==> src/rtl/memory_arbiter_if.sv <==
// Cache-side and RAM-side request/response signals of the memory arbiter.
// The slave modport is the arbiter's view; master is the caches-plus-RAM view.
interface memory_arbiter_if;
  logic        iREN;
  logic [31:0] iaddr;
  logic        iwait;
  logic [31:0] iload;
  logic        dREN;
  logic        dWEN;
  logic [31:0] daddr;
  logic [31:0] dstore;
  logic        dwait;
  logic [31:0] dload;
  logic        ramREN;
  logic        ramWEN;
  logic [31:0] ramaddr;
  logic [31:0] ramstore;
  logic [31:0] ramload;
  logic [1:0]  ramstate;
  logic        memerr;

  modport slave (
    input  iREN, iaddr, dREN, dWEN, daddr, dstore, ramload, ramstate,
    output iwait, iload, dwait, dload, ramREN, ramWEN, ramaddr, ramstore, memerr
  );

  modport master (
    output iREN, iaddr, dREN, dWEN, daddr, dstore, ramload, ramstate,
    input  iwait, iload, dwait, dload, ramREN, ramWEN, ramaddr, ramstore, memerr
  );
endinterface

==> src/rtl/memory_arbiter.sv <==
// Grants the single-port RAM to the dcache or icache, one access at a time.
// Data has priority until STARVE_MAX data completions pass with an icache fetch pending.
module memory_arbiter #(
  parameter logic [3:0] STARVE_MAX = 4'd4
) (
  input logic             CLK,
  input logic             nRST,
  memory_arbiter_if.slave bus
);
  // state | meaning
  // IDLE  | no grant; arbitration runs here
  // DSERV | dcache granted, RAM driven from live dcache inputs
  // ISERV | icache granted, RAM driven from live icache inputs
  // ERR   | one-cycle recovery after a RAM ERROR, request retried from IDLE
  typedef enum logic [1:0] {IDLE, DSERV, ISERV, ERR} state_t;

  localparam logic [1:0] RAM_ACCESS = 2'b10;
  localparam logic [1:0] RAM_ERROR  = 2'b11;

  state_t     state;
  logic [3:0] starve;
  logic       memerr_q;

  logic d_req, force_i, d_done, i_done, d_fail, i_fail;

  assign d_req   = bus.dREN | bus.dWEN;
  assign force_i = (starve == STARVE_MAX) && bus.iREN;
  assign d_done  = (state == DSERV) && d_req    && (bus.ramstate == RAM_ACCESS);
  assign d_fail  = (state == DSERV) && d_req    && (bus.ramstate == RAM_ERROR);
  assign i_done  = (state == ISERV) && bus.iREN && (bus.ramstate == RAM_ACCESS);
  assign i_fail  = (state == ISERV) && bus.iREN && (bus.ramstate == RAM_ERROR);

  always_ff @(posedge CLK or negedge nRST) begin
    if (!nRST) begin
      state    <= IDLE;
      starve   <= '0;
      memerr_q <= 1'b0;
    end else begin
      case (state)
        IDLE: begin
          if (d_req && !force_i) state <= DSERV;
          else if (bus.iREN)     state <= ISERV;
        end
        DSERV: begin
          if (!d_req || d_done) state <= IDLE;
          else if (d_fail)      state <= ERR;
        end
        ISERV: begin
          if (!bus.iREN || i_done) state <= IDLE;
          else if (i_fail)         state <= ERR;
        end
        default: state <= IDLE;
      endcase

      if (d_fail || i_fail) memerr_q <= 1'b1;

      // Only data completions that actually delayed a pending fetch count.
      if (!bus.iREN || i_done)
        starve <= '0;
      else if (d_done && (starve < STARVE_MAX))
        starve <= starve + 4'd1;
    end
  end

  always_comb begin
    bus.ramREN   = 1'b0;
    bus.ramWEN   = 1'b0;
    bus.ramaddr  = '0;
    bus.ramstore = '0;
    bus.dwait    = ~d_done;
    bus.dload    = d_done ? bus.ramload : '0;
    bus.iwait    = ~i_done;
    bus.iload    = i_done ? bus.ramload : '0;
    bus.memerr   = memerr_q;
    case (state)
      DSERV: begin
        if (d_req) begin
          bus.ramWEN   = bus.dWEN;
          bus.ramREN   = bus.dREN & ~bus.dWEN;
          bus.ramaddr  = bus.daddr;
          bus.ramstore = bus.dstore;
        end
      end
      ISERV: begin
        bus.ramREN  = bus.iREN;
        bus.ramaddr = bus.iaddr;
      end
      default: ;
    endcase
  end
endmodule

==> src/flat_wrapper.sv <==
// flat-port wrapper written by rule: the top's interface ports become plain ports
module memory_arbiter_flat 
#(
  parameter logic [3:0] STARVE_MAX = 4'd4
)
  (CLK, nRST, bus_iREN, bus_iaddr, bus_dREN, bus_dWEN, bus_daddr, bus_dstore, bus_ramload, bus_ramstate, bus_iwait, bus_iload, bus_dwait, bus_dload, bus_ramREN, bus_ramWEN, bus_ramaddr, bus_ramstore, bus_memerr);
  memory_arbiter_if bus_i ();
  input logic CLK;
  input logic nRST;
  input wire logic [$bits(bus_i.iREN)-1:0] bus_iREN;
  input wire logic [$bits(bus_i.iaddr)-1:0] bus_iaddr;
  input wire logic [$bits(bus_i.dREN)-1:0] bus_dREN;
  input wire logic [$bits(bus_i.dWEN)-1:0] bus_dWEN;
  input wire logic [$bits(bus_i.daddr)-1:0] bus_daddr;
  input wire logic [$bits(bus_i.dstore)-1:0] bus_dstore;
  input wire logic [$bits(bus_i.ramload)-1:0] bus_ramload;
  input wire logic [$bits(bus_i.ramstate)-1:0] bus_ramstate;
  output wire logic [$bits(bus_i.iwait)-1:0] bus_iwait;
  output wire logic [$bits(bus_i.iload)-1:0] bus_iload;
  output wire logic [$bits(bus_i.dwait)-1:0] bus_dwait;
  output wire logic [$bits(bus_i.dload)-1:0] bus_dload;
  output wire logic [$bits(bus_i.ramREN)-1:0] bus_ramREN;
  output wire logic [$bits(bus_i.ramWEN)-1:0] bus_ramWEN;
  output wire logic [$bits(bus_i.ramaddr)-1:0] bus_ramaddr;
  output wire logic [$bits(bus_i.ramstore)-1:0] bus_ramstore;
  output wire logic [$bits(bus_i.memerr)-1:0] bus_memerr;
  assign bus_i.iREN = bus_iREN;
  assign bus_i.iaddr = bus_iaddr;
  assign bus_i.dREN = bus_dREN;
  assign bus_i.dWEN = bus_dWEN;
  assign bus_i.daddr = bus_daddr;
  assign bus_i.dstore = bus_dstore;
  assign bus_i.ramload = bus_ramload;
  assign bus_i.ramstate = bus_ramstate;
  assign bus_iwait = bus_i.iwait;
  assign bus_iload = bus_i.iload;
  assign bus_dwait = bus_i.dwait;
  assign bus_dload = bus_i.dload;
  assign bus_ramREN = bus_i.ramREN;
  assign bus_ramWEN = bus_i.ramWEN;
  assign bus_ramaddr = bus_i.ramaddr;
  assign bus_ramstore = bus_i.ramstore;
  assign bus_memerr = bus_i.memerr;
  memory_arbiter #(.STARVE_MAX(STARVE_MAX)) u_core (.CLK(CLK), .nRST(nRST), .bus(bus_i));
endmodule
==> config.mk <==
export PLATFORM = asap7
export DESIGN_NAME = memory_arbiter_flat
export DESIGN_NICKNAME = d
export VERILOG_FILES = /design/src/rtl/memory_arbiter_if.sv /design/src/rtl/memory_arbiter.sv /design/src/flat_wrapper.sv
export SDC_FILE = /design/constraint.sdc
export NUM_CORES = 1
export LEC_CHECK = 0
export ABC_AREA = 1
export BUFFER_PORTS_ARGS = -buffer_cell BUFx2_ASAP7_75t_R
export CAP_MARGIN = 20
export CORE_MARGIN = 2.5
export CORE_UTILIZATION = 33
export CORNER = TC
export DETAILED_ROUTE_END_ITERATION = 10
export GPL_TIMING_DRIVEN = 0
export HOLD_SLACK_MARGIN = 15.0
export PLACE_DENSITY = 0.83
export SETUP_SLACK_MARGIN = 50.0
export SYNTH_ARGS = -nofsm -noshare
export SYNTH_HDL_FRONTEND = slang
export SYNTH_SLANG_ARGS = --single-unit
==> constraint.sdc <==
# times in ps, capacitances in fF
create_clock -name CLK -period 270 [get_ports CLK]
set_clock_uncertainty 5 [all_clocks]
set_input_delay 27 -clock CLK [delete_from_list [all_inputs] [get_ports CLK]]
set_output_delay 27 -clock CLK [all_outputs]
set_load 1 [all_outputs]
==> asap7_excerpts/config.mk <==
# Excerpt of asap7/config.mk
# A value set with ?= is a default, which the design's own settings replace.
export DONT_USE_CELLS          = *x1p*_ASAP7* *xp*_ASAP7*
export DONT_USE_CELLS          += SDF* ICG*
export IO_PLACER_H             ?= M4
export IO_PLACER_V             ?= M5
export MIN_ROUTING_LAYER       ?= M2
export MIN_CLK_ROUTING_LAYER   ?= M4
export MAX_ROUTING_LAYER       ?= M7
==> asap7_excerpts/tech.lef <==
# Excerpt of asap7/lef/asap7_tech_1x_201209.lef
LAYER M2
  TYPE ROUTING ;
  DIRECTION HORIZONTAL ;
  WIDTH 0.018 ;
  PITCH 0.045 0.036 ;
END M2
LAYER M3
  TYPE ROUTING ;
  DIRECTION VERTICAL ;
  PITCH 0.036 ;
  WIDTH 0.018 ;
END M3
LAYER M4
  TYPE ROUTING ;
  DIRECTION HORIZONTAL ;
  PITCH 0.048 ;
  WIDTH 0.024 ;
END M4
LAYER M5
  TYPE ROUTING ;
  DIRECTION VERTICAL ;
  PITCH 0.048 ;
  WIDTH 0.024 ;
END M5
LAYER M6
  TYPE ROUTING ;
  DIRECTION HORIZONTAL ;
  PITCH 0.064 ;
  WIDTH 0.032 ;
END M6
LAYER M7
  TYPE ROUTING ;
  DIRECTION VERTICAL ;
  PITCH 0.064 ;
  WIDTH 0.032 ;
  TYPE ROUTING ;
  DIRECTION VERTICAL ;
END M7
# Excerpt of asap7/lef/asap7sc7p5t_28_R_1x_220121a.lef
SITE asap7sc7p5t
  CLASS CORE ;
  SIZE 0.054 BY 0.270 ;
END asap7sc7p5t
==> asap7_excerpts/setRC.tcl <==
# Excerpt of asap7/setRC.tcl
# kohm/um and fF/um, for estimates until the routed wires are extracted.
set_layer_rc -layer M2 -resistance 4.62311E-02 -capacitance 1.84542E-01
set_layer_rc -layer M3 -resistance 3.63251E-02 -capacitance 1.53955E-01
set_layer_rc -layer M4 -resistance 2.03083E-02 -capacitance 1.89434E-01
set_layer_rc -layer M5 -resistance 1.93005E-02 -capacitance 1.71593E-01
set_layer_rc -layer M6 -resistance 1.18619E-02 -capacitance 1.76146E-01
set_layer_rc -layer M7 -resistance 1.25311E-02 -capacitance 1.47030E-01
set_wire_rc -signal -resistance 3.23151E-02 -capacitance 1.73323E-01
set_wire_rc -clock -resistance 5.13971E-02 -capacitance 1.44549E-01
==> asap7_excerpts/cells.lib <==
/* Parts of the Liberty data used for synthesis and timing (excerpt, values as in the source).
   Cells: for some kinds of gate, the type with the most total area after synthesis of the first
   run. Some cells of the worst setup path after layout of the first run are included. Delay tables
   are given for some arcs of that path, cut to the rows and columns near its slews and loads. Units
   and nominal conditions, the same in each file, are given once. Everything else is left out. */
/* asap7/lib/NLDM/asap7sc7p5t_AO_RVT_TT_nldm_211120.lib.gz */
library (asap7sc7p5t_AO_RVT_TT_nldm_211120) {
  delay_model : table_lookup;
  capacitive_load_unit (1,ff);
  leakage_power_unit : "1pW";
  time_unit : "1ps";
  voltage_unit : "1V";
  nom_temperature : 25;
  nom_voltage : 0.7;
  operating_conditions (PVT_0P7V_25C) {
    process : 1;
    temperature : 25;
    voltage : 0.7;
  }
  cell (AO32x1_ASAP7_75t_R) {
    area : 0.11664;
    leakage_power () {
      value : 118.948;
    }
    pin (Y) {
      direction : output;
      function : "(A1 * A2 * A3) + (B1 * B2)";
    }
    pin (A1) {
      direction : input;
      capacitance : 0.502399;
      rise_capacitance : 0.498511;
      fall_capacitance : 0.502399;
    }
    pin (A2) {
      direction : input;
      capacitance : 0.416872;
      rise_capacitance : 0.416872;
      fall_capacitance : 0.413182;
    }
    pin (A3) {
      direction : input;
      capacitance : 0.465327;
      rise_capacitance : 0.465327;
      fall_capacitance : 0.461051;
    }
    pin (B1) {
      direction : input;
      capacitance : 0.443051;
      rise_capacitance : 0.443051;
      fall_capacitance : 0.443037;
    }
    pin (B2) {
      direction : input;
      capacitance : 0.401133;
      rise_capacitance : 0.401133;
      fall_capacitance : 0.395474;
    }
  }
}
/* asap7/lib/NLDM/asap7sc7p5t_INVBUF_RVT_TT_nldm_220122.lib.gz */
library (asap7sc7p5t_INVBUF_RVT_TT_nldm_211120) {
  lu_table_template (delay_template_7x7_x1) {
    variable_1 : input_net_transition;
    variable_2 : total_output_net_capacitance;
  }
  cell (BUFx2_ASAP7_75t_R) {
    area : 0.0729;
    pin (Y) {
      direction : output;
      function : "A";
      timing () {
        related_pin : "A";
        timing_sense : positive_unate;
        timing_type : combinational;
        cell_rise (delay_template_7x7_x1) {
          index_1 ("10, 20");
          index_2 ("1.44, 2.88");
          values ( \
            "18.9382, 22.2233", \
            "22.2077, 25.515" \
          );
        }
      }
    }
    pin (A) {
      direction : input;
      capacitance : 0.534279;
      rise_capacitance : 0.534279;
      fall_capacitance : 0.53423;
    }
  }
  cell (BUFx3_ASAP7_75t_R) {
    area : 0.08748;
    leakage_power () {
      value : 204.636;
    }
    pin (Y) {
      direction : output;
      function : "A";
    }
    pin (A) {
      direction : input;
      capacitance : 0.62959;
      rise_capacitance : 0.62959;
      fall_capacitance : 0.629566;
    }
  }
  cell (INVx5_ASAP7_75t_R) {
    area : 0.10206;
    pin (Y) {
      direction : output;
      function : "!A";
      timing () {
        related_pin : "A";
        timing_sense : negative_unate;
        timing_type : combinational;
        cell_rise (delay_template_7x7_x1) {
          index_1 ("5, 10, 20, 40");
          index_2 ("2.88, 5.76");
          values ( \
            "6.07699, 8.45419", \
            "7.86283, 10.3003", \
            "10.396, 13.6322", \
            "13.8627, 18.4145" \
          );
        }
      }
    }
    pin (A) {
      direction : input;
      capacitance : 2.90749;
      rise_capacitance : 2.90695;
      fall_capacitance : 2.90749;
    }
  }
}
/* asap7/lib/NLDM/asap7sc7p5t_OA_RVT_TT_nldm_211120.lib.gz */
library (asap7sc7p5t_OA_RVT_TT_nldm_211120) {
  cell (OAI21x1_ASAP7_75t_R) {
    area : 0.11664;
    leakage_power () {
      value : 140.085;
    }
    pin (Y) {
      direction : output;
      function : "(!A1 * !A2) + (!B)";
    }
    pin (A1) {
      direction : input;
      capacitance : 1.1124;
      rise_capacitance : 1.1124;
      fall_capacitance : 1.09705;
    }
    pin (A2) {
      direction : input;
      capacitance : 0.952497;
      rise_capacitance : 0.952497;
      fall_capacitance : 0.952422;
    }
    pin (B) {
      direction : input;
      capacitance : 1.25069;
      rise_capacitance : 1.24855;
      fall_capacitance : 1.25069;
    }
  }
}
/* asap7/lib/NLDM/asap7sc7p5t_SEQ_RVT_TT_nldm_220123.lib */
library (asap7sc7p5t_SEQ_RVT_TT_nldm_220123) {
  cell (DFFASRHQNx1_ASAP7_75t_R) {
    area : 0.37908;
    leakage_power () {
      value : 288.555;
    }
    pin (QN) {
      direction : output;
      function : "IQN";
    }
    pin (CLK) {
      direction : input;
      capacitance : 0.462899;
      rise_capacitance : 0.462899;
      fall_capacitance : 0.461096;
    }
    pin (D) {
      direction : input;
      capacitance : 0.561679;
      rise_capacitance : 0.561679;
      fall_capacitance : 0.558755;
    }
    pin (RESETN) {
      direction : input;
      capacitance : 0.73979;
      rise_capacitance : 0.73979;
      fall_capacitance : 0.737324;
    }
    pin (SETN) {
      direction : input;
      capacitance : 1.07945;
      rise_capacitance : 1.07724;
      fall_capacitance : 1.07945;
    }
    ff (IQN,IQNN) {
      clear : "!SETN";
      clocked_on : "CLK";
      next_state : "!D";
      preset : "!RESETN";
    }
  }
}
/* asap7/lib/NLDM/asap7sc7p5t_SIMPLE_RVT_TT_nldm_211120.lib.gz */
library (asap7sc7p5t_SIMPLE_RVT_TT_nldm_211120) {
  lu_table_template (delay_template_7x7_x1) {
    variable_1 : input_net_transition;
    variable_2 : total_output_net_capacitance;
  }
  cell (AND3x1_ASAP7_75t_R) {
    area : 0.08748;
    leakage_power () {
      value : 100.76;
    }
    pin (Y) {
      direction : output;
      function : "(A * B * C)";
    }
    pin (A) {
      direction : input;
      capacitance : 0.589755;
      rise_capacitance : 0.589102;
      fall_capacitance : 0.589755;
    }
    pin (B) {
      direction : input;
      capacitance : 0.553015;
      rise_capacitance : 0.553015;
      fall_capacitance : 0.541101;
    }
    pin (C) {
      direction : input;
      capacitance : 0.55229;
      rise_capacitance : 0.55229;
      fall_capacitance : 0.539277;
    }
  }
  cell (NAND2x2_ASAP7_75t_R) {
    area : 0.1458;
    pin (Y) {
      direction : output;
      function : "(!A) + (!B)";
      timing () {
        related_pin : "A";
        timing_sense : negative_unate;
        timing_type : combinational;
        cell_fall (delay_template_7x7_x1) {
          index_1 ("5, 10, 20");
          index_2 ("1.44, 2.88, 5.76, 11.52");
          values ( \
            "7.44226, 9.55739, 13.724, 22.0059", \
            "8.75903, 10.8969, 15.0795, 23.3684", \
            "10.524, 13.0343, 17.5274, 25.8367" \
          );
        }
      }
    }
    pin (A) {
      direction : input;
      capacitance : 1.92205;
      rise_capacitance : 1.92205;
      fall_capacitance : 1.84754;
    }
    pin (B) {
      direction : input;
      capacitance : 2.03952;
      rise_capacitance : 2.03814;
      fall_capacitance : 2.03952;
    }
  }
  cell (NOR2x2_ASAP7_75t_R) {
    area : 0.1458;
    pin (Y) {
      direction : output;
      function : "(!A * !B)";
      timing () {
        related_pin : "B";
        timing_sense : negative_unate;
        timing_type : combinational;
        cell_rise (delay_template_7x7_x1) {
          index_1 ("10, 20");
          index_2 ("5.76, 11.52");
          values ( \
            "18.6496, 29.9308", \
            "21.7877, 33.1574" \
          );
        }
      }
    }
    pin (A) {
      direction : input;
      capacitance : 1.93079;
      rise_capacitance : 1.86264;
      fall_capacitance : 1.93079;
    }
    pin (B) {
      direction : input;
      capacitance : 2.05083;
      rise_capacitance : 2.05083;
      fall_capacitance : 2.04352;
    }
  }
}
## Yosys cells after proc, flatten, opt, wreduce, memory -nomap -nowiden

Index checks and enable logic that the tools add are counted.

- Flip-flop bits (word level): 7
- Output and inout bits: 133

- Bitwise gates (word level): 5
- Equality and inequality tests: 8
- Reduce and logical (&&, ||, !) cells: 18
- Muxes and demuxes: 19
- Order comparisons: 1
- Add/subtract/negate cells: 1

Operators by type and width:

| kind | count |
|---|---|
| 2-to-1 mux 32 bit | 5 |
| one-hot mux 32 bit (2 select lines) | 1 |
| 2-to-1 mux 2 bit | 6 |
| logical AND 1 bit | 9 |
| inequality test 3 x 2 -> 1 bit, second input constant | 3 |
| 2-to-1 mux 4 bit | 2 |
| == test 2 bit, second input constant | 3 |
| one-hot mux 2 bit (3 select lines) | 1 |
| adder 4 x 1 -> 4 bit, second input constant | 1 |
| == test 4 x 3 -> 1 bit, second input constant | 1 |
| < comparator 4 x 3 -> 1 bit, second input constant | 1 |
| zero test 1 bit | 3 |
| logical OR 1 bit | 3 |
| 2-to-1 mux 1 bit | 3 |
| NOT 1 bit | 3 |
| AND reduction 3 bit | 1 |
| == test 2 x 1 -> 1 bit, second input constant | 1 |
| zero test 2 bit | 1 |
| one-hot mux 1 bit (2 select lines) | 1 |
| nonzero test 2 bit | 1 |
| bitwise AND 1 bit | 1 |
| OR 1 bit | 1 |

## Longest topological paths before layout

Gate-level depths: netlist of the first run.

- Depth in word-level cells: 6
- Gate-level depth with buffers: 7

## Least setup slack after synthesis of the first run

No wires, ideal clock.

- Kind: reg2reg
- Start: register u_core.state[0]
- End: register u_core.starve[1]
- Path slack: 26.6 ps
- Data arrival time: 209.9 ps
- Period minus slack after synthesis: 243.4 ps
- Required time: 236.5 ps
- Cell stages (with the launch flop): 7
- Buffers on the path: 0
- Cells stage by stage: DFFASRHQNx1 -> INVx4 -> NOR2x1 -> AO21x2 -> INVx1 -> NAND2x1 -> OAI21x1

- Word-level cells in the longest chain between the ends: 5
- Elaborated cells on any way between the ends: 10

RTL lines:

| what | RTL line | source |
|---|---|---|
| from (decl) | memory_arbiter.sv:20 | `state_t state;` |
| from (signal assigned) | memory_arbiter.sv:35 | `state <= IDLE;` |
| from (signal assigned) | memory_arbiter.sv:41 | `if (d_req && !force_i) state <= DSERV;` |
| from (signal assigned) | memory_arbiter.sv:42 | `else if (bus.iREN) state <= ISERV;` |
| == test 2 bit or == test 2 x 1 -> 1 bit (tied branches) | memory_arbiter.sv:30, memory_arbiter.sv:28 |  |
| logical AND 1 bit, on equally long branches (2 in series) | memory_arbiter.sv:30, memory_arbiter.sv:28 |  |
| logical OR 1 bit or logical AND 1 bit (tied branches) | memory_arbiter.sv:58, memory_arbiter.sv:60 |  |
| 2-to-1 mux 4 bit or nonzero test 2 bit (tied branches) | n/a |  |
| to (signal assigned) | memory_arbiter.sv:61 | `starve <= starve + 4'd1;` |
| to (decl) | memory_arbiter.sv:21 | `logic [3:0] starve;` |

Parallel ways exist; a longest one is shown, timed or not.
A chain may end at the register's enable or synchronous reset.

## Final worst setup path of the first run

- Start: register u_core.state[0]
- End: output port bus_dload[20]

- Word-level cells in the longest chain between the ends: 4

RTL lines:

| what | RTL line | source |
|---|---|---|
| == test 2 x 1 -> 1 bit | memory_arbiter.sv:28 | `assign d_done = (state == DSERV) && d_req && (bus.ramstate == RAM_ACCESS);` |
| logical AND 1 bit (2 in series) | memory_arbiter.sv:28 |  |
| 2-to-1 mux 32 bit | memory_arbiter.sv:71 | `bus.dload = d_done ? bus.ramload : '0;` |
| to (decl) | flat_wrapper.sv:21 | `output wire logic [$bits(bus_i.dload)-1:0] bus_dload;` |

Every way passes these cells.

## Use of the excerpt's cells after synthesis of the first run

Cells by type:

| cell type | count | total area (um2) |
|---|---|---|
| AND3x1 | 64 | 5.599 |
| AO32x1 | 33 | 3.849 |
| DFFASRHQNx1 | 7 | 2.654 |
| OAI21x1 | 9 | 1.050 |
| BUFx3 | 11 | 0.962 |
| BUFx2 | 13 | 0.948 |
| NOR2x2 | 5 | 0.729 |
| NAND2x2 | 1 | 0.146 |
| other types (17) | 85 | 7.611 |
| all cells | 228 | 23.547 |

## Worst setup path after layout of the first run, arc by arc

With extracted wires. A load is pins plus wire; the timer also models wire resistance, so a delay can differ from the table's value at that load.

- Kind: reg2out
- Clock arrival at the launching flip-flop: 38.3 ps

Arcs:

| cell type | arc | transitions | wire delay to the input (ps) | slew at the input (ps) | fanout | load capacitance (fF) | arc delay (ps) |
|---|---|---|---|---|---|---|---|
| DFFASRHQNx1 | CLK->QN | rise->fall | 0.0 | 17.3 | 1 | 1.29 | 61.1 |
| BUFx6f | A->Y | fall->fall | 0.1 | 26.2 | 5 | 9.58 | 27.2 |
| INVx5 | A->Y | fall->rise | 1.0 | 17.6 | 3 | 4.65 | 11.5 |
| NAND2x2 | A->Y | rise->fall | 0.3 | 13.6 | 2 | 3.12 | 11.8 |
| NOR2x2 | B->Y | fall->rise | 0.5 | 14.1 | 5 | 7.13 | 22.0 |
| BUFx6f | A->Y | rise->rise | 1.6 | 39.9 | 10 | 7.71 | 28.1 |
| AND3x1 | A->Y | rise->rise | 1.6 | 17.8 | 1 | 0.86 | 26.1 |
| BUFx2 | A->Y | rise->rise | 0.1 | 14.3 | 1 | 1.65 | 20.7 |

- Data arrival time: 252.5 ps
- Required time: 238.0 ps
- Path slack: -14.5 ps

==> results, run 1 <==
- The critical path is of the flop to output pin type.
- The count of antenna-violating nets left after detailed routing is 0.
- Setup repair after global routing could not meet its margin everywhere.
- The worst ir drop on vdd is 4.128 mV.
- The routed wire length is ~1.8 mm.
- The pin slew with the least headroom to its limit is 52.47 ps.
- Entering global routing, the biggest net connects 11 pins.
- In this run the vertical extent of the chip is 13.45 um.
- The TritonCTS clock tree is built.
- The yosys synthesis warning count is 1.
- The endpoint identified for the worst register-to-register timing path is u_core.state[1].
- The total power per unit cell area is 13430 mW/mm^2.
- The mean number of vias per cell is 6.702.
- The floorplan row count is 30.
- The count of cell types in the netlist is 25.
- After synthesis the netlist holds a flip-flop and latch count of 7.
- The final reports fail on negative setup slack.
- The area added between synthesis and finish is 132.8%.
- The first detailed-routing pass ran for 4 iterations.
- Measured on the finished design, the core utilization comes to 80.84%.
- Summed over all layers, the global routing overflow is 0.
- Timing analysis after detailed placement gives a worst setup slack of -3.498 ps.
- The worst hold path terminates at u_core.state[0].
- The synthesized area per cell is 0.1033 um^2.
- The worst setup path is captured at an output pin.
- The die covers 180.8 um^2.
- The worst hold path belongs to the class input pin to flop.
- The run finished, with violations left.
- The worst hold path begins at bus_ramstate[1].
- Cells with a size suffix above 1 make up a little under three quarters of the layout.
- The number of buffer cells added on primary ports is between 200 and 300.
- 0 antenna diodes ended up in the layout.
- The number of H-tree levels is 1.
- The wire length of the first global-routing pass is approximately 2.3 mm.
- The post-route fraction of the period consumed by the critical path is 105.4%.
- Once detailed placement completed, the half-perimeter wirelength came to 1.470 mm.
- The worst path setup slack after routing is -14.48 ps.
- After layout, the design draws a total of about 740 uW.
- The final max-slew violation count came to 0.
- The startpoint identified for the worst register-to-register timing path is u_core.state[1].
- The count of max-cap constraint violations is 0.
- Dividing the detail-routed wire length by the instance count gives between 3 and 4 um.
- The logic depth of the worst register-to-register path is 11.
- The count of clock tree sinks is 7.
- The cell sitting at the root of the clock tree is a BUFx2.
- Global routing used 10.26% of the available tracks across all layers.
- At the end of routability-driven placement, the weighted congestion stood at 0.6170.
- The achievable clock frequency is roughly 3500 MHz.
- The worst setup path is launched from a flop.
- After clock tree synthesis, the clock-pin slew on the worst setup and hold paths is between 15 and 20 ps.
- The number of nets in the layout is roughly 670.
- The core area is a little under 70 um^2.
- The vias after detailed routing is 3974.
- The cell area after synthesis is around 24 um^2.
- In this run the horizontal extent of the chip is 13.45 um.
- Of all nets on the critical path, the largest fanout is 10.
- The count of unresolved DRC violations after routing is 0.
- Headroom to the max-slew limit came out at 83.60%.
- The share of the Yosys chip area taken by registers is 11.27%.
- The total count of hold-check failures in the final report came to 0.
- The via count of the first global-routing pass is 3556.
- STA puts the critical path data required time at 238 ps.
- The initial core utilization is about a third.
- The cell depth of the worst min-delay path is 4.
- For the worst setup path, the data arrival time is approximately 250 ps.
- The detailed router's first-iteration violation count is 123.
- The final critical path time including I/O delays and setup is approximately 280 ps.
- Setup violations remaining at the end of the flow were counted as 121.
- The leakage component of the power is 0.07010 uW.
- Synthesis handed over a netlist of 228 instances.
- The longest clock path from root to sink contains 2 buffers.
- The worst register-to-register path has a setup slack of -3 ps.
- The I/O pin count is 268.
- In this run, CTS created clock tree buffers numbering 3.
- The insertion delay to the later sink of the worst-skew pair is 38 ps.
- The total negative slack for setup checks is -1010 ps.
[area by class of cell]
class                   count  area [um^2]
clock buffers               4       0.2916
fillers                   323        12.99
multi-input cells         177        19.48
plain buffers              27        3.674
repair buffers            295        25.75
well taps                  60        1.750
tie cells                   7       0.3062
inverters                  16       0.9040
flip-flops and latches      7        2.654
[synth_stat cells]
master	instances	area share [%]
AO21x2	1	0.43
INVx3	1	0.31
AO32x1	33	16
OAI21x1	9	4.5
NAND3x1	1	0.68
NAND2x1	9	3.3
NAND2x2	1	0.62
AND3x1	64	24
BUFx2	13	4.0
NAND3x2	2	2.5
BUFx6f	1	0.62
BUFx4f	2	0.99
INVx2	2	0.50
TIEHIx1	1	0.19
AND4x1	1	0.43
AO21x1	1	0.37
AOI21x1	5	2.5
DFFASRHQNx1	7	11
NOR2x1	7	2.6
INVx4	2	0.74
AND2x2	37	14
BUFx3	11	4.1
OR2x2	1	0.37
NOR2x2	5	3.1
INVx1	11	2.0
[where the power goes]
| part | leakage (uW) | switching [uW] | internal [uW] |
|---|---|---|---|
| combinational | 0.0687 | 291 | 383 |
| sequential | 0.00111 | 3.11 | 30.3 |
| clock | 0.000273 | 12.9 | 14.9 |
[layer usage]
metal	routed length, um	global-route usage [%]	vias to the layer above
M7	0	0	-
M6	0	0	0
M5	228	8.240	0
M4	305	7.516	188
M3	834	18.75	446
M2	470	16.55	1917
M1	-	-	1423
[flip-flops by register name (all words and copies together) (netlist names)]
signal	cells
u_core.bus.memerr	1
u_core.starve	4
u_core.state	2
[worst max-delay path by stage]
stage                                from              to  slack, ps  depth (start not counted)
after floorplan           u_core.state[0]   bus_iload[10]         31                          4
after global placement    u_core.state[0]   bus_iload[18]         -2                          5
after detailed placement  u_core.state[0]   bus_dload[12]         -3                          6
after CTS                 u_core.state[1]   bus_iload[20]         -9                          7
after global routing      u_core.state[1]  bus_ramaddr[7]        -22                          7
final                     u_core.state[0]   bus_dload[20]        -14                          7
[cell usage in the layout (no fill, tap or decap), drive strengths merged]
cell / Yosys / final
OR2: 1 / 1
NOR2: 12 / 12
TIEHI: 1 / 7
NAND3: 3 / 3
AO21: 2 / 2
AOI21: 5 / 5
INV: 16 / 16
NAND2: 10 / 10
AND3: 64 / 64
BUF: 27 / 326
OAI21: 9 / 9
AO32: 33 / 33
AND4: 1 / 1
DFFASRHQN: 7 / 7
AND2: 37 / 37
[per-stage QoR]
step / cell area (um^2) / hold WS (ps) / cells
floorplan: 24.95 / 0.8373 / 234
global placement: 46.16 / 21.31 / 561
detailed placement: 46.16 / 21.65 / 561
CTS: 49.02 / 21.20 / 585
global route: 54.81 / 23.12 / 593
finish: 54.81 / 23.85 / 593
[cell families after synthesis]
family / synth area share [%]
other cells: 0.1858
compound gates: 24.09
buf+inv: 13.31
flops: 11.27
simple gates: 51.15
[critical path, stage by stage, from the launching register on]
cell         delay [ps]
DFFASRHQNx1          61
BUFx6f               27
INVx5                12
NAND2x2              12
NOR2x2               22
BUFx6f               28
AND3x1               26
BUFx2                21
[what timing repair did]
action / CTS / global route
pin swaps: 3 / 25
gates cloned: 3 / 3
hold endpoints to repair: 7 / 0
resized for setup: 28 / 158
setup buffers: 14 / 5
hold buffers: 3 / 0
endpoints found under the setup margin: 136 / 138
Note: power is estimated with default switching activity, not from simulation.
==> run 2: changes to the inputs <==
- CORE_MARGIN: 2.5 -> default
- RECOVER_POWER: default -> 50
==> run 2 against run 1 <==
The run still ends with negative setup slack unresolved. Core utilization is 0.99 points higher. Critical path depth did not move. Sequential power is essentially flat. Cell area grew 1.2%.
==> results, run 2 (synthesis results as in run 1) <==
- Outcome: finished, violations left (unchanged).
- Failing checks: negative setup slack (unchanged).
- The M3 wirelength from detailed routing is 650 um (was 834 um).
- The vias after detailed routing is 3986 (was 3974).
- The number of buffers on the longest clock path was 2 (unchanged).
- The proportion of power drawn by flip-flops and latches came to 4.4% (was 4.5%).
- The clock network fraction of design power is 3.6% (was 3.8%).
- Unrepaired setup endpoints after global routing: true (unchanged).
- The routed wire length is 1.414 mm (was 1.839 mm).
- The relative slew slack was 83.75% (was 83.60%).
- The number of buffer cells added on primary ports is 267 (unchanged).
- The final max-slew violation count was 0 (unchanged).
- The core area is 67.80 um^2 (unchanged).
- The highest-delay cell along the critical path is DFFASRHQNx1 (unchanged).
- The logic depth of the worst register-to-register path is 9 (was 11).
- The initial core utilization came to 34.73% (unchanged).
- The final critical path time including I/O delays and setup is 283.8 ps (was 284.5 ps).
- The number of setup violations in the final report is 97 (was 121).
- The total count of hold-check failures in the final report is 0 (unchanged).
- The library cell used as clock root buffer was BUFx2 (unchanged).
- The relative contribution of combinational cells to total power was 91.9% (was 91.7%).
- The TritonCTS clock tree is built (unchanged).
- The startpoint of the worst-slack reg-to-reg timing path is u_core.state[1] (unchanged).
- The count of clock tree sinks is 7 (unchanged).
- The nature of the critical path endpoint was an output pin (unchanged).
- The pin slew with the least headroom to its limit came to 51.99 ps (was 52.47 ps).
- The delay of the slowest cell on the worst path was 61 ps (about the same).
- The worst-case register-to-register setup slack is 0.4 ps (was -3 ps).
- The critical path class is flop to output pin (unchanged).
- Highest-count cells in the layout ignoring fill and taps: 188 x BUFx2, 80 x BUFx3, 64 x AND3x1 (was 184 x BUFx2, 87 x BUFx3, 64 x AND3x1).
- The worst ir drop on vdd is 4.728 mV (was 4.128 mV).
- The flip-flop count of the largest register, all copies and words added was 4 (unchanged).
- The worst endpoint data arrival time is 252 ps (about the same).
- The wire length of the first global-routing pass is 1.911 mm (was 2.286 mm).
- The topmost layer with routed signal wires is M5 (unchanged).
- The insertion delay to the later sink of the worst-skew pair came to 38 ps (about the same).
- The number of nets in the layout is 673 (was 669).
- The final weighted congestion in routability-driven placement is 0.6062 (was 0.6170).
- The global-route total usage across every layer is 13.68% (was 10.26%).
- The TritonCTS buffer count came to 3 (unchanged).
- Ordered list of cells on the worst path: BUFx6f -> BUFx6f -> NAND2x2 -> NOR2x2 -> BUFx6f -> AND3x1 -> BUFx3 (was BUFx6f -> INVx5 -> NAND2x2 -> NOR2x2 -> BUFx6f -> AND3x1 -> BUFx2).
- The wire length on M4 is 201 um (was 305 um).
- The worst path setup slack after routing is -13.75 ps (was -14.48 ps).
- The highest fanout seen on the critical path is 10 (unchanged).
- The post-placement worst setup slack came to -5.121 ps (was -3.498 ps).
- The detailed placer's ending HPWL is 1.060 mm (was 1.470 mm).
- The most common cell after layout, fill and taps aside is BUFx2 (unchanged).
- The most numerous cell on the critical path is BUFx6f (unchanged).
- The detailed router's first-iteration violation count is 85 (was 123).
- The number of H-tree levels was 1 (unchanged).
- The final antenna diode count is 0 (unchanged).
- The width of the die was 10.45 um (was 13.45 um).
- The design internal power was 445.2 uW (was 428.6 uW).
- The endpoint of the lowest-slack register-to-register path is u_core.starve[0] (was u_core.state[1]).
- The final core utilization is 81.83% (was 80.84%).
- The count of unresolved DRC violations after routing is 0 (unchanged).
- The total power per unit cell area is 13550 mW/mm^2 (was 13430 mW/mm^2).
- The achievable clock frequency was 3524 MHz (was 3515 MHz).
- The net load switching power is 306.2 uW (was 307.1 uW).
- The largest net degree at the start of global routing is 11 (unchanged).
- The mean number of vias per cell is 6.677 (was 6.702).
- The length of the first detailed-routing pass in iterations is 4 (unchanged).
- The floorplan row count was 30 (unchanged).
- The via count of the first global-routing pass is 3555 (was 3556).
- The area added between synthesis and finish was 135.6% (was 132.8%).
- The length of routed wiring on M2 is 408 um (was 470 um).
- The classification of the worst-slack hold path is input pin to async pin (was input pin to flop).
- The I/O pin count is 268 (unchanged).
- The vertical extent of the die is 10.45 um (was 13.45 um).
- The leakage component of the power was 0.07116 uW (was 0.07010 uW).
- The leftover overflow at the end of global routing is 0 (unchanged).
- The post-route fraction of the period consumed by the critical path came to 105.1% (was 105.4%).
- The register with the highest flop count is u_core.starve (unchanged).
- The fraction of final layout cells with drive strength greater than 1 was 71.88% (was 71.67%).
- The area of the die came to 109.1 um^2 (was 180.8 um^2).
- The startpoint type of the worst setup path is a flop (unchanged).
- The clock transition at the registers of the reported paths was 16 ps (was 17 ps).
- The required time reported for the critical path endpoint is 238 ps (about the same).
- The count of antenna-violating nets left after detailed routing is 0 (unchanged).
- The post-detailed-route wirelength per cell is 2.369 um (was 3.101 um).
- The count of max-cap constraint violations was 0 (unchanged).
- The fraction of power spent switching nets is 40.75% (was 41.74%).
run 2: cell types whose count changed in the layout (fill, tap and decap cells not counted), sizes merged:
cell	before	now
NOR2	12	13
BUF	326	329
run 2: power by group through the flow:
stage / logic (uW) / clock network [uW] / registers (uW)
floorplan: 313 / 0 / 39.5
global placement: 489 / 0 / 40.1
detailed placement: 492 / 0 / 40.3
CTS: 644 / 26.7 / 33.3
global route: 709 / 29.1 / 33.4
finish: 691 / 27.3 / 33.3
run 2: per-layer routing:
layer / GRT usage [%] / vias to the layer above
M1: - / 1433
M2: 26.46 / 1917
M3: 27.16 / 467
M4: 6.463 / 169
M5: 6.911 / 0
M6: 0 / 0
M7: 0 / -
run 2: worst max-delay path by stage:
stage | from | endpoint | cells past startpoint
floorplan | u_core.state[0] | bus_iload[10] | 4
global placement | u_core.state[0] | bus_iload[10] | 5
detailed placement | u_core.state[0] | bus_iload[10] | 5
CTS | u_core.state[1] | bus_iload[22] | 7
global route | u_core.state[1] | bus_dload[23] | 7
finish | u_core.state[1] | bus_dload[6] | 7
run 2: repair_timing:
action | in CTS | in global routing
endpoints found under the setup margin | 136 | 137
pin swaps | 23 | 13
hold endpoints to repair | 7 | 0
hold buffers | 3 | 0
cloned | 8 | 1
gates resized for setup | 146 | 44
setup buffers | 14 | 6
run 2: stage by stage:
step / hold WS (ps) / area (um^2) / cells / power, uW / TNS [ps]
2_1_floorplan: 0.8373 / 24.95 / 234 / 352.9 / 0
3_3_place_gp: 21.24 / 46.16 / 561 / 529.3 / -28.14
3_5_place_dp: 21.62 / 46.16 / 561 / 532.7 / -79.28
4_1_cts: 20.82 / 52.72 / 590 / 703.8 / -446.0
5_1_grt: 22.90 / 55.48 / 597 / 771.9 / -1467
6_report: 23.69 / 55.48 / 597 / 751.5 / -726.5
run 2: layout make-up:
type / count / area (um^2)
repair buffers: 298 / 26.14
multi-input cells: 178 / 19.79
fillers: 301 / 12.32
plain buffers: 27 / 3.630
flip-flops and latches: 7 / 2.654
well taps: 60 / 1.750
inverters: 16 / 0.9185
tie cells: 7 / 0.3062
clock buffers: 4 / 0.2916
run 2: worst max-delay path, delay by kind of cell (launching register included):
family / cells / cell delay (ps)
simple gates: 3 / 56
flops: 1 / 61
buf+inv: 4 / 92
==> run 3: changes to the inputs <==
- PLACE_DENSITY: 0.83 -> default
- PLACE_DENSITY_LB_ADDON: default -> 0.08
==> run 3 against run 2 <==
Combinational power grew 7.1%. The flow still finishes with violations (negative setup slack). Largest power group unchanged. Via count grew 2.2%. Critical endpoint is now bus_dload[5]. First-iteration DRC count up 3.5%.
==> results, run 3 (synthesis results as in run 1) <==
- Outcome: finished, violations left (unchanged).
- Failing checks: negative setup slack (unchanged).
- The width of the die came to 10.45 um (unchanged).
- The delay of the slowest cell on the worst path was 66 ps (was 61 ps).
- The vertical extent of the die came to 10.45 um (unchanged).
- The floorplan row count was 30 (unchanged).
- The classification of the worst-slack hold path is input pin to flop (was input pin to async pin).
- The core area came to 67.80 um^2 (unchanged).
- The vias after detailed routing is 4072 (was 3986).
- The final weighted congestion in routability-driven placement is 0.6156 (was 0.6062).
- The count of antenna-violating nets left after detailed routing is 0 (unchanged).
- The area of the multi-input gates is 19.81 um^2 (was 19.79 um^2).
- The fraction of power spent switching nets is 39.37% (was 40.75%).
- The final antenna diode count is 0 (unchanged).
- The highest fanout seen on the critical path came to 10 (unchanged).
- The relative slew slack is 83.76% (was 83.75%).
- The detailed placer's ending HPWL was 1.119 mm (was 1.060 mm).
- The routed wire length is 1.523 mm (was 1.414 mm).
- The final critical path time including I/O delays and setup came to 287.2 ps (was 283.8 ps).
- The most common cell after layout, fill and taps aside is BUFx2 (unchanged).
- The I/O pin count is 268 (unchanged).
- The post-detailed-route wirelength per cell is 2.526 um (was 2.369 um).
- The number of setup violations in the final report is 126 (was 97).
- The leakage component of the power is 0.07566 uW (was 0.07116 uW).
- The clock network fraction of design power is 3.3% (was 3.6%).
- The most numerous cell on the critical path is BUFx6f (unchanged).
- The total count of hold-check failures in the final report is 0 (unchanged).
- The mean number of vias per cell was 6.753 (was 6.677).
- The final max-slew violation count is 0 (unchanged).
- The worst path setup slack after routing is -17.22 ps (was -13.75 ps).
- The critical path class was flop to output pin (unchanged).
- The net load switching power is 315.3 uW (was 306.2 uW).
- The number of buffers on the longest clock path is 2 (unchanged).
- The achievable clock frequency is 3482 MHz (was 3524 MHz).
- The insertion delay to the later sink of the worst-skew pair came to 37 ps (was 38 ps).
- The count of clock tree sinks is 7 (unchanged).
- The length of the first detailed-routing pass in iterations is 4 (unchanged).
- The non-filler instance count after layout came to 603 (was 597).
- The count of unresolved DRC violations after routing is 0 (unchanged).
- The count of max-cap constraint violations was 0 (unchanged).
- The library cell used as clock root buffer is BUFx2 (unchanged).
- The total negative slack for setup checks came to -1214 ps (was -726.5 ps).
- The TritonCTS clock tree is built (unchanged).
- The wire length of the first global-routing pass is 2.072 mm (was 1.911 mm).
- Highest-count cells in the layout ignoring fill and taps: 159 x BUFx2, 116 x BUFx3, 64 x AND3x1 (was 188 x BUFx2, 80 x BUFx3, 64 x AND3x1).
- The post-route fraction of the period consumed by the critical path is 106.4% (was 105.1%).
- The TritonCTS buffer count is 3 (unchanged).
- The area added between synthesis and finish is 143.2% (was 135.6%).
- The nature of the critical path endpoint is an output pin (unchanged).
- The via count of the first global-routing pass is 3796 (was 3555).
- The detailed router's first-iteration violation count is 88 (was 85).
- The area of the die is 109.1 um^2 (unchanged).
- The global-route total usage across every layer is 14.97% (was 13.68%).
- The worst slack on hold paths is 23.70 ps (was 23.69 ps).
- The flip-flop count of the largest register, all copies and words added was 4 (unchanged).
- The relative contribution of combinational cells to total power is 92.5% (was 91.9%).
- The proportion of power drawn by flip-flops and latches is 4.3% (was 4.4%).
- The startpoint type of the worst setup path is a flop (unchanged).
- The post-placement worst setup slack is -3.655 ps (was -5.121 ps).
- The pin slew with the least headroom to its limit came to 51.97 ps (was 51.99 ps).
- The total power per unit cell area is 13980 mW/mm^2 (was 13550 mW/mm^2).
- The largest net degree at the start of global routing is 11 (unchanged).
- The clock transition at the registers of the reported paths is 16 ps (about the same).
- Unrepaired setup endpoints after global routing: true (unchanged).
- The leftover overflow at the end of global routing is 0 (unchanged).
- The initial core utilization was 34.73% (unchanged).
- The worst endpoint data arrival time is 255 ps (was 252 ps).
- The number of fill cells in the layout is 318 (was 301).
- The worst ir drop on vdd came to 4.170 mV (was 4.728 mV).
- The number of placed instances, taps included is 561 (unchanged).
- The number of nets in the layout is 679 (was 673).
- The register with the highest flop count is u_core.starve (unchanged).
- The fraction of final layout cells with drive strength greater than 1 is 72.93% (was 71.88%).
- The number of H-tree levels is 1 (unchanged).
- Ordered list of cells on the worst path: BUFx6f -> INVx5 -> NAND2x2 -> NOR2x2 -> BUFx6f -> AND3x1 -> BUFx2 (was BUFx6f -> BUFx6f -> NAND2x2 -> NOR2x2 -> BUFx6f -> AND3x1 -> BUFx3).
- The final core utilization came to 84.47% (was 81.83%).
- The highest-delay cell along the critical path is DFFASRHQNx1 (unchanged).
- The required time reported for the critical path endpoint came to 238 ps (about the same).
- The number of buffer cells added on primary ports came to 267 (unchanged).
- The register cell area after layout came to 2.654 um^2 (unchanged).
- The design internal power is 485.5 uW (was 445.2 uW).
## run 3: worst max-delay path: cells and delay by family, from the launching register on
kind                   cells  cell delay, ps
buffers and inverters      4              88
AND/OR/NAND/NOR            3              59
flip-flops                 1              66
## run 3: timing repair
action	in CTS	in global routing
endpoints found under the setup margin	136	139
hold endpoints to repair	7	0
setup buffers	21	5
pin swaps	32	22
gates resized for setup	194	38
hold buffers	3	0
gates cloned	8	1
## run 3: final cells by class
type                            count  area share (%)
Clock buffer                        4          0.5092
Buffer                             27           6.848
Sequential cell                     7           4.633
Timing Repair Buffer              305           48.17
Multi-Input combinational cell    177           34.60
Tap cell                           60           3.055
Tie cell                            7          0.5346
Inverter                           16           1.655
## run 3: per-layer routing
layer,up-vias,track usage (%),wire (um)
M1,1444,-,-
M2,2016,27.59,441
M3,471,29.23,693
M4,141,10.80,282
M5,0,5.918,106
M6,0,0,0
M7,-,0,0
## run 3: power groups by stage
stage / registers, uW / clock network (uW) / logic (uW)
floorplan: 39.5 / 0 / 313
global placement: 39.8 / 0 / 493
detailed placement: 39.9 / 0 / 496
CTS: 33.8 / 25.8 / 668
global route: 34.6 / 27.8 / 761
finish: 34.2 / 26.2 / 740
## run 3: per-stage QoR
stage                     power (uW)  cell area, um^2
after floorplan                352.9            24.95
after global placement         532.4            46.16
after detailed placement       536.1            46.16
after CTS                      727.5            55.21
after global routing           823.5            57.27
final                          800.8            57.27
## run 3: path summary, 6_finish.rpt
check / startpoint / end / slack [ps] / cells past startpoint
worst max register to register: u_core.state[1] / u_core.state[1] / -6 / 11
worst max-delay path: u_core.state[0] / bus_dload[5] / -17 / 7
worst min-delay path: bus_ramstate[1] / u_core.state[0] / 24 / 4
max in group asynchronous: nRST / u_core.bus.memerr / 219 / 4
min in group asynchronous: nRST / u_core.starve[3] / 25 / 4
worst min register to register: u_core.starve[1] / u_core.starve[1] / 55 / 1
